===== config.mk =====
export PLATFORM = ihp-sg13g2
export DESIGN_NAME = game_flow_ctrl
export DESIGN_NICKNAME = d
export VERILOG_FILES = /design/src/rtl/game_pkg.sv /design/src/rtl/game_flow_ctrl_btn_edge.sv /design/src/rtl/game_flow_ctrl.sv
export SDC_FILE = /design/constraint.sdc
export NUM_CORES = 1
export LEC_CHECK = 0
export BUFFER_PORTS_ARGS = -buffer_cell sg13g2_buf_2
export CORE_MARGIN = 20
export CORE_UTILIZATION = 40
export DETAILED_ROUTE_END_ITERATION = 7
export SYNTH_ARGS = -nofsm -noshare
export SYNTH_HDL_FRONTEND = slang
export SYNTH_HIERARCHICAL = 1
export SYNTH_SLANG_ARGS = --single-unit

===== constraint.sdc =====
create_clock -name clk_i -period 1 [get_ports clk_i]
set_input_delay 0.05 -clock clk_i [delete_from_list [all_inputs] [get_ports clk_i]]
set_output_delay 0.05 -clock clk_i [all_outputs]
set_load 0.05 [all_outputs]

===== src/rtl/game_pkg.sv =====
// Shared types and constants for the game screen/flow sequencer.
// State encoding is visible on state_o, so the values are fixed.
package game_pkg;

    typedef enum logic [2:0] {
        MENU   = 3'd0,
        LOAD   = 3'd1,
        READY  = 3'd2,
        PLAY   = 3'd3,
        PAUSE  = 3'd4,
        RESULT = 3'd5
    } game_state_t;

    localparam logic [1:0] SCR_MENU   = 2'd0;
    localparam logic [1:0] SCR_GAME   = 2'd1;
    localparam logic [1:0] SCR_PAUSE  = 2'd2;
    localparam logic [1:0] SCR_RESULT = 2'd3;

    localparam int FRAME_CNT_W = 8;

    // Pixel-source select for each screen; unknown encodings show the menu.
    function automatic logic [1:0] screen_of(input game_state_t s);
        logic [1:0] scr;
        scr = SCR_MENU;
        case (s)
            MENU:               scr = SCR_MENU;
            LOAD, READY, PLAY:  scr = SCR_GAME;
            PAUSE:              scr = SCR_PAUSE;
            RESULT:             scr = SCR_RESULT;
            default:            scr = SCR_MENU;
        endcase
        return scr;
    endfunction

endpackage


===== src/rtl/game_flow_ctrl_btn_edge.sv =====
// Rising-edge detector for an already-synchronised button level.
// The previous-level flop resets to 1 so a button held through reset is not a press.
module btn_edge (
    input  logic clk_i,
    input  logic reset_i,
    input  logic sig_i,
    output logic edge_o
);

    logic prev_q;
    logic prev_d;

    always_comb begin
        prev_d = sig_i;
    end

    always_ff @(posedge clk_i or posedge reset_i) begin
        if (reset_i) begin
            prev_q <= 1'b1;
        end else begin
            prev_q <= prev_d;
        end
    end

    assign edge_o = sig_i & ~prev_q;

endmodule


===== src/rtl/game_flow_ctrl.sv =====
// Top-level screen/game sequencer: menu -> load -> ready -> play <-> pause -> result -> menu.
// Owns the frame countdown, the latched map index and the pixel-source select.
module game_flow_ctrl
    import game_pkg::*;
#(
    parameter int READY_FRAMES        = 120,
    parameter int RESULT_FRAMES       = 180,
    parameter int LOAD_TIMEOUT_FRAMES = 30
) (
    input  logic       clk_i,
    input  logic       reset_i,
    input  logic       start_i,
    input  logic       pause_i,
    input  logic [1:0] map_type_i,
    input  logic       frame_tick_i,
    input  logic       load_done_i,
    input  logic       game_over_i,
    input  logic       victory_i,
    output logic [2:0] state_o,
    output logic [1:0] map_sel_o,
    output logic       map_load_o,
    output logic       load_err_o,
    output logic       game_run_o,
    output logic       menu_active_o,
    output logic [1:0] screen_sel_o,
    output logic       result_o
);

    localparam logic [FRAME_CNT_W-1:0] READY_LOAD   = READY_FRAMES[FRAME_CNT_W-1:0];
    localparam logic [FRAME_CNT_W-1:0] RESULT_LOAD  = RESULT_FRAMES[FRAME_CNT_W-1:0];
    localparam logic [FRAME_CNT_W-1:0] TIMEOUT_LOAD = LOAD_TIMEOUT_FRAMES[FRAME_CNT_W-1:0];
    localparam logic [FRAME_CNT_W-1:0] CNT_ONE      = 8'd1;

    game_state_t            state_q, state_d;
    logic [FRAME_CNT_W-1:0] frame_cnt_q, frame_cnt_d;
    logic [1:0]             map_sel_q, map_sel_d;
    logic                   result_q, result_d;
    logic                   map_load_q, map_load_d;
    logic                   load_err_q, load_err_d;

    logic start_edge;
    logic pause_edge;
    logic last_tick;

    btn_edge u_start_edge (
        .clk_i   (clk_i),
        .reset_i (reset_i),
        .sig_i   (start_i),
        .edge_o  (start_edge)
    );

    btn_edge u_pause_edge (
        .clk_i   (clk_i),
        .reset_i (reset_i),
        .sig_i   (pause_i),
        .edge_o  (pause_edge)
    );

    // A timed state ends on the tick that finds the counter at 1, i.e. the Nth tick.
    assign last_tick = frame_tick_i && (frame_cnt_q == CNT_ONE);

    always_comb begin
        state_d     = state_q;
        frame_cnt_d = frame_cnt_q;
        map_sel_d   = map_sel_q;
        result_d    = result_q;
        map_load_d  = 1'b0;
        load_err_d  = 1'b0;

        case (state_q)
            MENU: begin
                if (start_edge) begin
                    state_d     = LOAD;
                    map_sel_d   = map_type_i;
                    result_d    = 1'b0;
                    map_load_d  = 1'b1;
                    frame_cnt_d = TIMEOUT_LOAD;
                end
            end

            LOAD: begin
                // A load completion on the timeout tick still counts as success.
                if (load_done_i) begin
                    state_d     = READY;
                    frame_cnt_d = READY_LOAD;
                end else if (last_tick) begin
                    state_d    = MENU;
                    load_err_d = 1'b1;
                end else if (frame_tick_i) begin
                    frame_cnt_d = frame_cnt_q - CNT_ONE;
                end
            end

            READY: begin
                if (last_tick) begin
                    state_d = PLAY;
                end else if (frame_tick_i) begin
                    frame_cnt_d = frame_cnt_q - CNT_ONE;
                end
            end

            PLAY: begin
                if (game_over_i) begin
                    state_d     = RESULT;
                    result_d    = 1'b0;
                    frame_cnt_d = RESULT_LOAD;
                end else if (victory_i) begin
                    state_d     = RESULT;
                    result_d    = 1'b1;
                    frame_cnt_d = RESULT_LOAD;
                end else if (pause_edge) begin
                    state_d = PAUSE;
                end
            end

            PAUSE: begin
                if (pause_edge) begin
                    state_d = PLAY;
                end else if (start_edge) begin
                    state_d = MENU;
                end
            end

            RESULT: begin
                if (start_edge || last_tick) begin
                    state_d = MENU;
                end else if (frame_tick_i) begin
                    frame_cnt_d = frame_cnt_q - CNT_ONE;
                end
            end

            default: begin
                state_d = MENU;
            end
        endcase
    end

    always_ff @(posedge clk_i or posedge reset_i) begin
        if (reset_i) begin
            state_q     <= MENU;
            frame_cnt_q <= '0;
            map_sel_q   <= 2'd0;
            result_q    <= 1'b0;
            map_load_q  <= 1'b0;
            load_err_q  <= 1'b0;
        end else begin
            state_q     <= state_d;
            frame_cnt_q <= frame_cnt_d;
            map_sel_q   <= map_sel_d;
            result_q    <= result_d;
            map_load_q  <= map_load_d;
            load_err_q  <= load_err_d;
        end
    end

    assign state_o       = state_q;
    assign map_sel_o     = map_sel_q;
    assign map_load_o    = map_load_q;
    assign load_err_o    = load_err_q;
    assign result_o      = result_q;
    assign menu_active_o = (state_q == MENU);
    assign game_run_o    = (state_q == PLAY);
    assign screen_sel_o  = screen_of(state_q);

endmodule

Word level (Yosys, flattened, before mapping)
Index checks and enable logic that the tools add are counted.
{ "word_totals": {"ff_bits": 18, "latchBits": 0, "ramBits": 0, "rom_bits": 0, "inputBits": 10, "out_inout_bits": 12, "elab_cells": 66, "n_memories": 0} }
{ "classes": {"addsub": 1, "multipliers": 0, "n_div": 0, "order_cmp": 0, "eq_ne": 14, "shift": 0, "mux": 29, "n_bitwise": 4, "reduce_logical": 10} }
{ "op_table": {"columns": ["cell", "n"], "rows": [
  ["$mux W8", 7],
  ["$pmux W8 S5", 1],
  ["$mux W3", 10],
  ["$pmux W3 S6", 1],
  ["$ne A3 B3 Y1 const B", 3],
  ["$eq A8 B1 Y1 const B", 1],
  ["$mux W1", 8],
  ["$sub A8 B1 Y8 const B", 1],
  ["$eq A3 B2 Y1 const B", 2],
  ["$eq A3 B3 Y1 const B", 2],
  ["$ne A2 B2 Y1 const B", 3],
  ["$pmux W2 S3", 1],
  ["$reduce_and A6 Y1", 1],
  ["$reduce_bool A5 Y1", 1],
  ["$ne A4 B3 Y1 const B", 1],
  ["$reduce_and A4 Y1", 1],
  ["$eq A3 B1 Y1 const B", 1],
  ["$logic_not A3 Y1", 1],
  ["$reduce_and A3 Y1", 1],
  ["$reduce_or A3 Y1", 1],
  ["$and A1 B1 Y1", 2],
  ["$ne A2 B1 Y1 const B", 1],
  ["$not A1 Y1", 2],
  ["$pmux W1 S2", 1],
  ["other kinds (4)", 4]
]} }

Logic depth before layout (Yosys ltp)
{ "depth": {"depth_word": 6, "mapped_depth": 7, "ltp_nobuf": 6} }

Hierarchy
Netlist, hierarchy kept.
{ "modules_own_cells": {"columns": ["mod", "instances", "cells_each", "area_each_um2", "seq_area_each_um2"], "rows": [
  ["game_flow_ctrl", 1, 132, 1877.8, 783.8],
  ["btn_edge", 2, 4, 68.9, 49.0]
]} }

Least setup slack after synthesis
Ideal clock, no wire load.
{ "synth_path": {"path_type": "flip-flop to flip-flop", "startpoint": "register state_q[1] (netlist: state_o[1])", "endpoint": "register map_sel_q[0] (netlist: map_sel_o[0])", "setup_ns": 0.121, "t_arrival_ns": 1.380, "required_time_ns": 0.879, "slack_ns": -0.501, "stages_incl_launch_ff": 5, "n_path_buf": 1, "synth_period_minus_slack_ns": 1.501, "cell_sequence": "dfrbpq_1 > buf_2 > nor3_1 > nand2_1 > mux2_1"} }
{ "synth_between": {"elab_chain_cells": 2} }
{ "synth_lines": {"columns": ["element", "line", "source"], "rows": [
  ["from (decl)", "game_flow_ctrl.sv:34", "game_state_t state_q, state_d;"],
  ["from (signal assigned)", "game_flow_ctrl.sv:147", "state_q <= state_d;"],
  ["$logic_not A3 Y1", null, null],
  ["named net menu_active_o", "game_flow_ctrl.sv:24", "output logic menu_active_o,"],
  ["$reduce_and A2 Y1 (no source line)", null, null],
  ["to (signal assigned)", "game_flow_ctrl.sv:149", "map_sel_q <= map_sel_d;"],
  ["to (decl)", "game_flow_ctrl.sv:36", "logic [1:0] map_sel_q, map_sel_d;"]
]} }
The timed path passes the listed nets, and every way through them passes these cells.
A chain may end at the register's enable or synchronous reset.

Worst setup path in the final report
{ "layout_path": {"startpoint": "register state_q[0] (netlist: state_o[0])", "endpoint": "register frame_cnt_q[6]"} }
{ "layout_between": {"elab_chain_cells": 3, "elab_cells_between_ends": 11, "cone_classes": "7 x eq/ne; 1 x mux; 3 x reduce/logical"} }
{ "layout_lines": {"columns": ["element", "line", "source"], "rows": [
  ["$eq A3 B2 Y1, or another cell as far along", "game_flow_ctrl.sv:70", "case (state_q)"],
  ["$ne A3 B3 Y1 (no source line), or another cell as far along", null, null],
  ["$reduce_and A4 Y1 (no source line)", null, null],
  ["to (signal assigned)", "game_flow_ctrl.sv:148", "frame_cnt_q <= frame_cnt_d;"],
  ["to (decl)", "game_flow_ctrl.sv:35", "logic [FRAME_CNT_W-1:0] frame_cnt_q, frame_cnt_d;"]
]} }
Parallel ways exist; a longest one is shown, timed or not.

==> summary.txt <==
Logic synthesis
  • Mapped Avg Cell Area: 14.40 um^2
  • Synthesized net count: 150
  • Cell variety after synth: 27
  • Post-synthesis sequential element count: 18
  • Yosys Warn Count: 5
  • Mapped cell area: 0.002016 mm^2
  • Cells after Synth: 140
  • Register area share after synthesis: 43.75%

Power and ir drop
  • Internal: 2452 uW
  • Power Total: 3934 uW
  • Lkg Pwr: 0.1435 uW
  • P per Cell Area: 1413 mW/mm^2
  • Combinational power share: 53.2%
  • Worst vdd rail ir drop: 16.78 mV
  • Clock power share: a little under a tenth
  • Seq pwr share: 37.3%
  • Sw frac: 37.67%
  • Switching power: 1482 uW

Detailed routing
  • Metal3 WL: 1787 um
  • DRC: 0
  • TritonRoute pass-1 iters: 4
  • Vias: between 1000 and 1500
  • Vias/cell: between 5 and 6
  • Drt first-iter violations: 95
  • Metal2 WL: roughly 2600 um
  • Routed Antenna Nets: 0
  • WL Metal4: 268 um
  • Drt total wl: 4633 um
  • Average wire per standard cell: 21.55 um

GRT
  • Antenna violations before repair: 0
  • Largest net degree at the start of global routing: 9
  • Grt total ovfl: 0
  • Global-route wire length before repair: 7351 um
  • Vias in the first global route: 1235
  • Gr usage total: 5.351%

Worst setup path
  • Reg2Reg Depth: 6
  • R2r setup slk: -0.06 ns
  • Worst-path fanout max: 6
  • Crit path from: state_o[0]
  • CP Class: reg2reg
  • Worst Setup End Kind: register
  • Critical Path Start Type: register
  • CP Data Required Time: 1.07 ns
  • Crit path DAT: 1.13 ns
  • Setup crit end: frame_cnt_q[6]
  • R2r endpoint: frame_cnt_q[6]
  • RR Startpoint: state_o[0]

Timing
  • WHS: 0.05557 ns
  • Final worst path period need: 1.059 ns
  • RSZ-0062 raised after global routing: true
  • Worst rel slew slack: 91.18%
  • Clk_skew: 0.006880 ns
  • Worst slew pin tran: 0.2211 ns
  • F_max: 0.9441 GHz
  • Final setup margin: -0.05926 ns
  • Slew Limit Fails: 0
  • Final setup vio count: 8
  • Fin. Hold Viols: 0
  • Fin crit share: 105.9%
  • Max-fanout violation count: 0

Finish
  • # diodes: 0
  • Nets: 224
  • Area Overhead vs Synth: 38.16%
  • Share of cells above drive strength 1: a little under a third
  • Design area: roughly 0.0028 mm^2
  • Final Util: 58.01%
  • Fin cells: 215

Place
  • Placed Area: between 0.002 and 0.0025 mm^2
  • Placed cells: 194
  • Port buffer count: 21
  • Placer congestion estimate: 0.4810
  • DPL Wire Length: 3446 um

Die
  • Initial Util: 41.99%
  • Site row count: 18
  • Height of the die: between 100 and 150 um
  • Die area: 0.01232 mm^2
  • Io pins: 22
  • Core area: just under 0.005 mm^2
  • Die Span X: 111.0 um
  • N_taps: 0

Clock tree
  • TritonCTS clock tree: built
  • Sink Count: 18
  • Clk pin slew, worst setup/hold paths: 0.04 ns
  • Clock root cell: buf_4
  • Clk Latency, worst-skew pair: 0.19 ns
  • Clock Path Buffers: 2
  • CTS Buf Count: 5
  • CTS H-Tree Depth: 2

Hold path
  • Min-delay worst type: in2async

Run status
  • Outcome: finished with violations
  • Violated checks: setup timing

Flow run
  • Max-cap violations: 0
[critical path, stage by stage, from the launching register on]
cell	delay (ns)
dfrbpq_2	0.23
and2_1	0.10
a221oi_1	0.20
a21oi_2	0.11
buf_2	0.13
o21ai_1	0.10
o21ai_1	0.06
[Yosys cell counts]
master	n	area share, %
nor2_1	17	6.1
nor3_2	1	0.81
nor3_1	5	2.3
nand2_1	9	3.2
dfrbpq_1	18	44
and4_1	1	0.72
buf_2	2	0.90
nor2b_1	5	2.3
mux2_1	4	3.6
xnor2_1	1	0.72
a22oi_1	4	2.2
inv_1	16	4.3
nand3_1	1	0.45
a21o_1	2	1.3
a21oi_2	1	0.72
o21ai_1	16	7.2
nand2b_1	8	3.6
nand4_1	1	0.54
a21oi_1	12	5.4
and2_1	6	2.7
nor4_1	2	1.1
a221oi_1	1	0.72
or4_1	2	1.4
and3_1	1	0.63
or2_1	1	0.45
buf_8	2	2.3
nand3b_1	1	0.63
[per-stage QoR]
step	setup TNS, ns	worst slack (ns)
6_report	-0.3422	-0.05926
5_1_grt	-1.156	-0.1489
4_1_cts	-0.1658	-0.03748
3_5_place_dp	-0.2049	-0.06743
3_3_place_gp	-0.05305	-0.01972
2_1_floorplan	-1.365	-0.1326
[final cells by class]
| type | count | area, um^2 |
|---|---|---|
| clock buffers | 6 | 79.83 |
| clock inverters | 2 | 10.89 |
| fillers | 269 | 2016 |
| inverters | 16 | 94.35 |
| multi-input cells | 102 | 1058 |
| flip-flops and latches | 18 | 890.9 |
| repair buffers | 71 | 651.4 |
[sequential cells by signal, summed over array words and instances, names as in the netlist]
register / cells
frame_cnt_q: 8
load_err_o: 1
map_load_o: 1
map_sel_o: 2
result_o: 1
state_o: 3
u_pause_edge/prev_q: 1
u_start_edge/prev_q: 1
[worst min-delay path by stage]
stage	from	slack, ns	endpoint	cells after the start
after CTS	reset_i	0.05	u_start_edge/prev_q	2
after detailed placement	pause_i	0.17	u_pause_edge/prev_q	2
final	reset_i	0.06	u_start_edge/prev_q	2
after floorplan	pause_i	0.10	u_pause_edge/prev_q	1
after global placement	pause_i	0.17	u_pause_edge/prev_q	2
after global routing	map_type_i[0]	0.05	map_sel_o[0]	2
[per-layer routing]
metal / vias to the layer above / track usage, % / share of wire (%)
Metal3: 49 / 7.477 / 39
Metal1: 638 / - / -
Metal5: - / 0 / 0
Metal2: 548 / 14.94 / 56
Metal4: 0 / 0 / 5.8
[power groups by stage]
stage	logic [uW]	clock network (uW)	registers, uW
2_1_floorplan	1100	0	1640
4_1_cts	1900	385	1450
5_1_grt	2280	412	1490
3_5_place_dp	1780	0	1460
6_report	2090	371	1470
3_3_place_gp	1760	0	1450
[cell usage in the layout, fill, tap and decap left out, types with 2 or more instances in the layout]
master         instances
dfrbpq_1              13
nor2b_2                5
nand2b_1               7
buf_8                  4
or4_1                  2
nor2_1                16
mux2_1                 4
inv_1                 14
buf_1                 37
o21ai_1               16
a22oi_1                4
dfrbpq_2               5
nor3_2                 4
a21o_1                 2
inv_2                  4
a21oi_1               10
a21oi_2                3
and2_1                 5
buf_2                 29
buf_4                  5
dlygate4sd3_1          2
nor3_1                 2
nand2_1                8
[kinds of logic after synthesis]
logic type | count (synthesis) | synth area share [%]
AND/OR/NAND/NOR | 61 | 26.91
buffers and inverters | 20 | 7.561
multiplexers | 4 | 3.601
flip-flops | 18 | 43.75
AO/OA/AOI/OAI | 36 | 17.46
XOR/XNOR | 1 | 0.7201
[repair_timing]
action | 4_1_cts | 5_1_grt
resized for setup | 7 | 21
hold buffers | 2 | 0
hold endpoints to repair | 2 | 0
pin swaps | 6 | 7
setup endpoints to repair | 11 | 13
setup buffers | 4 | 7
(Power assumes the default switching activity.)
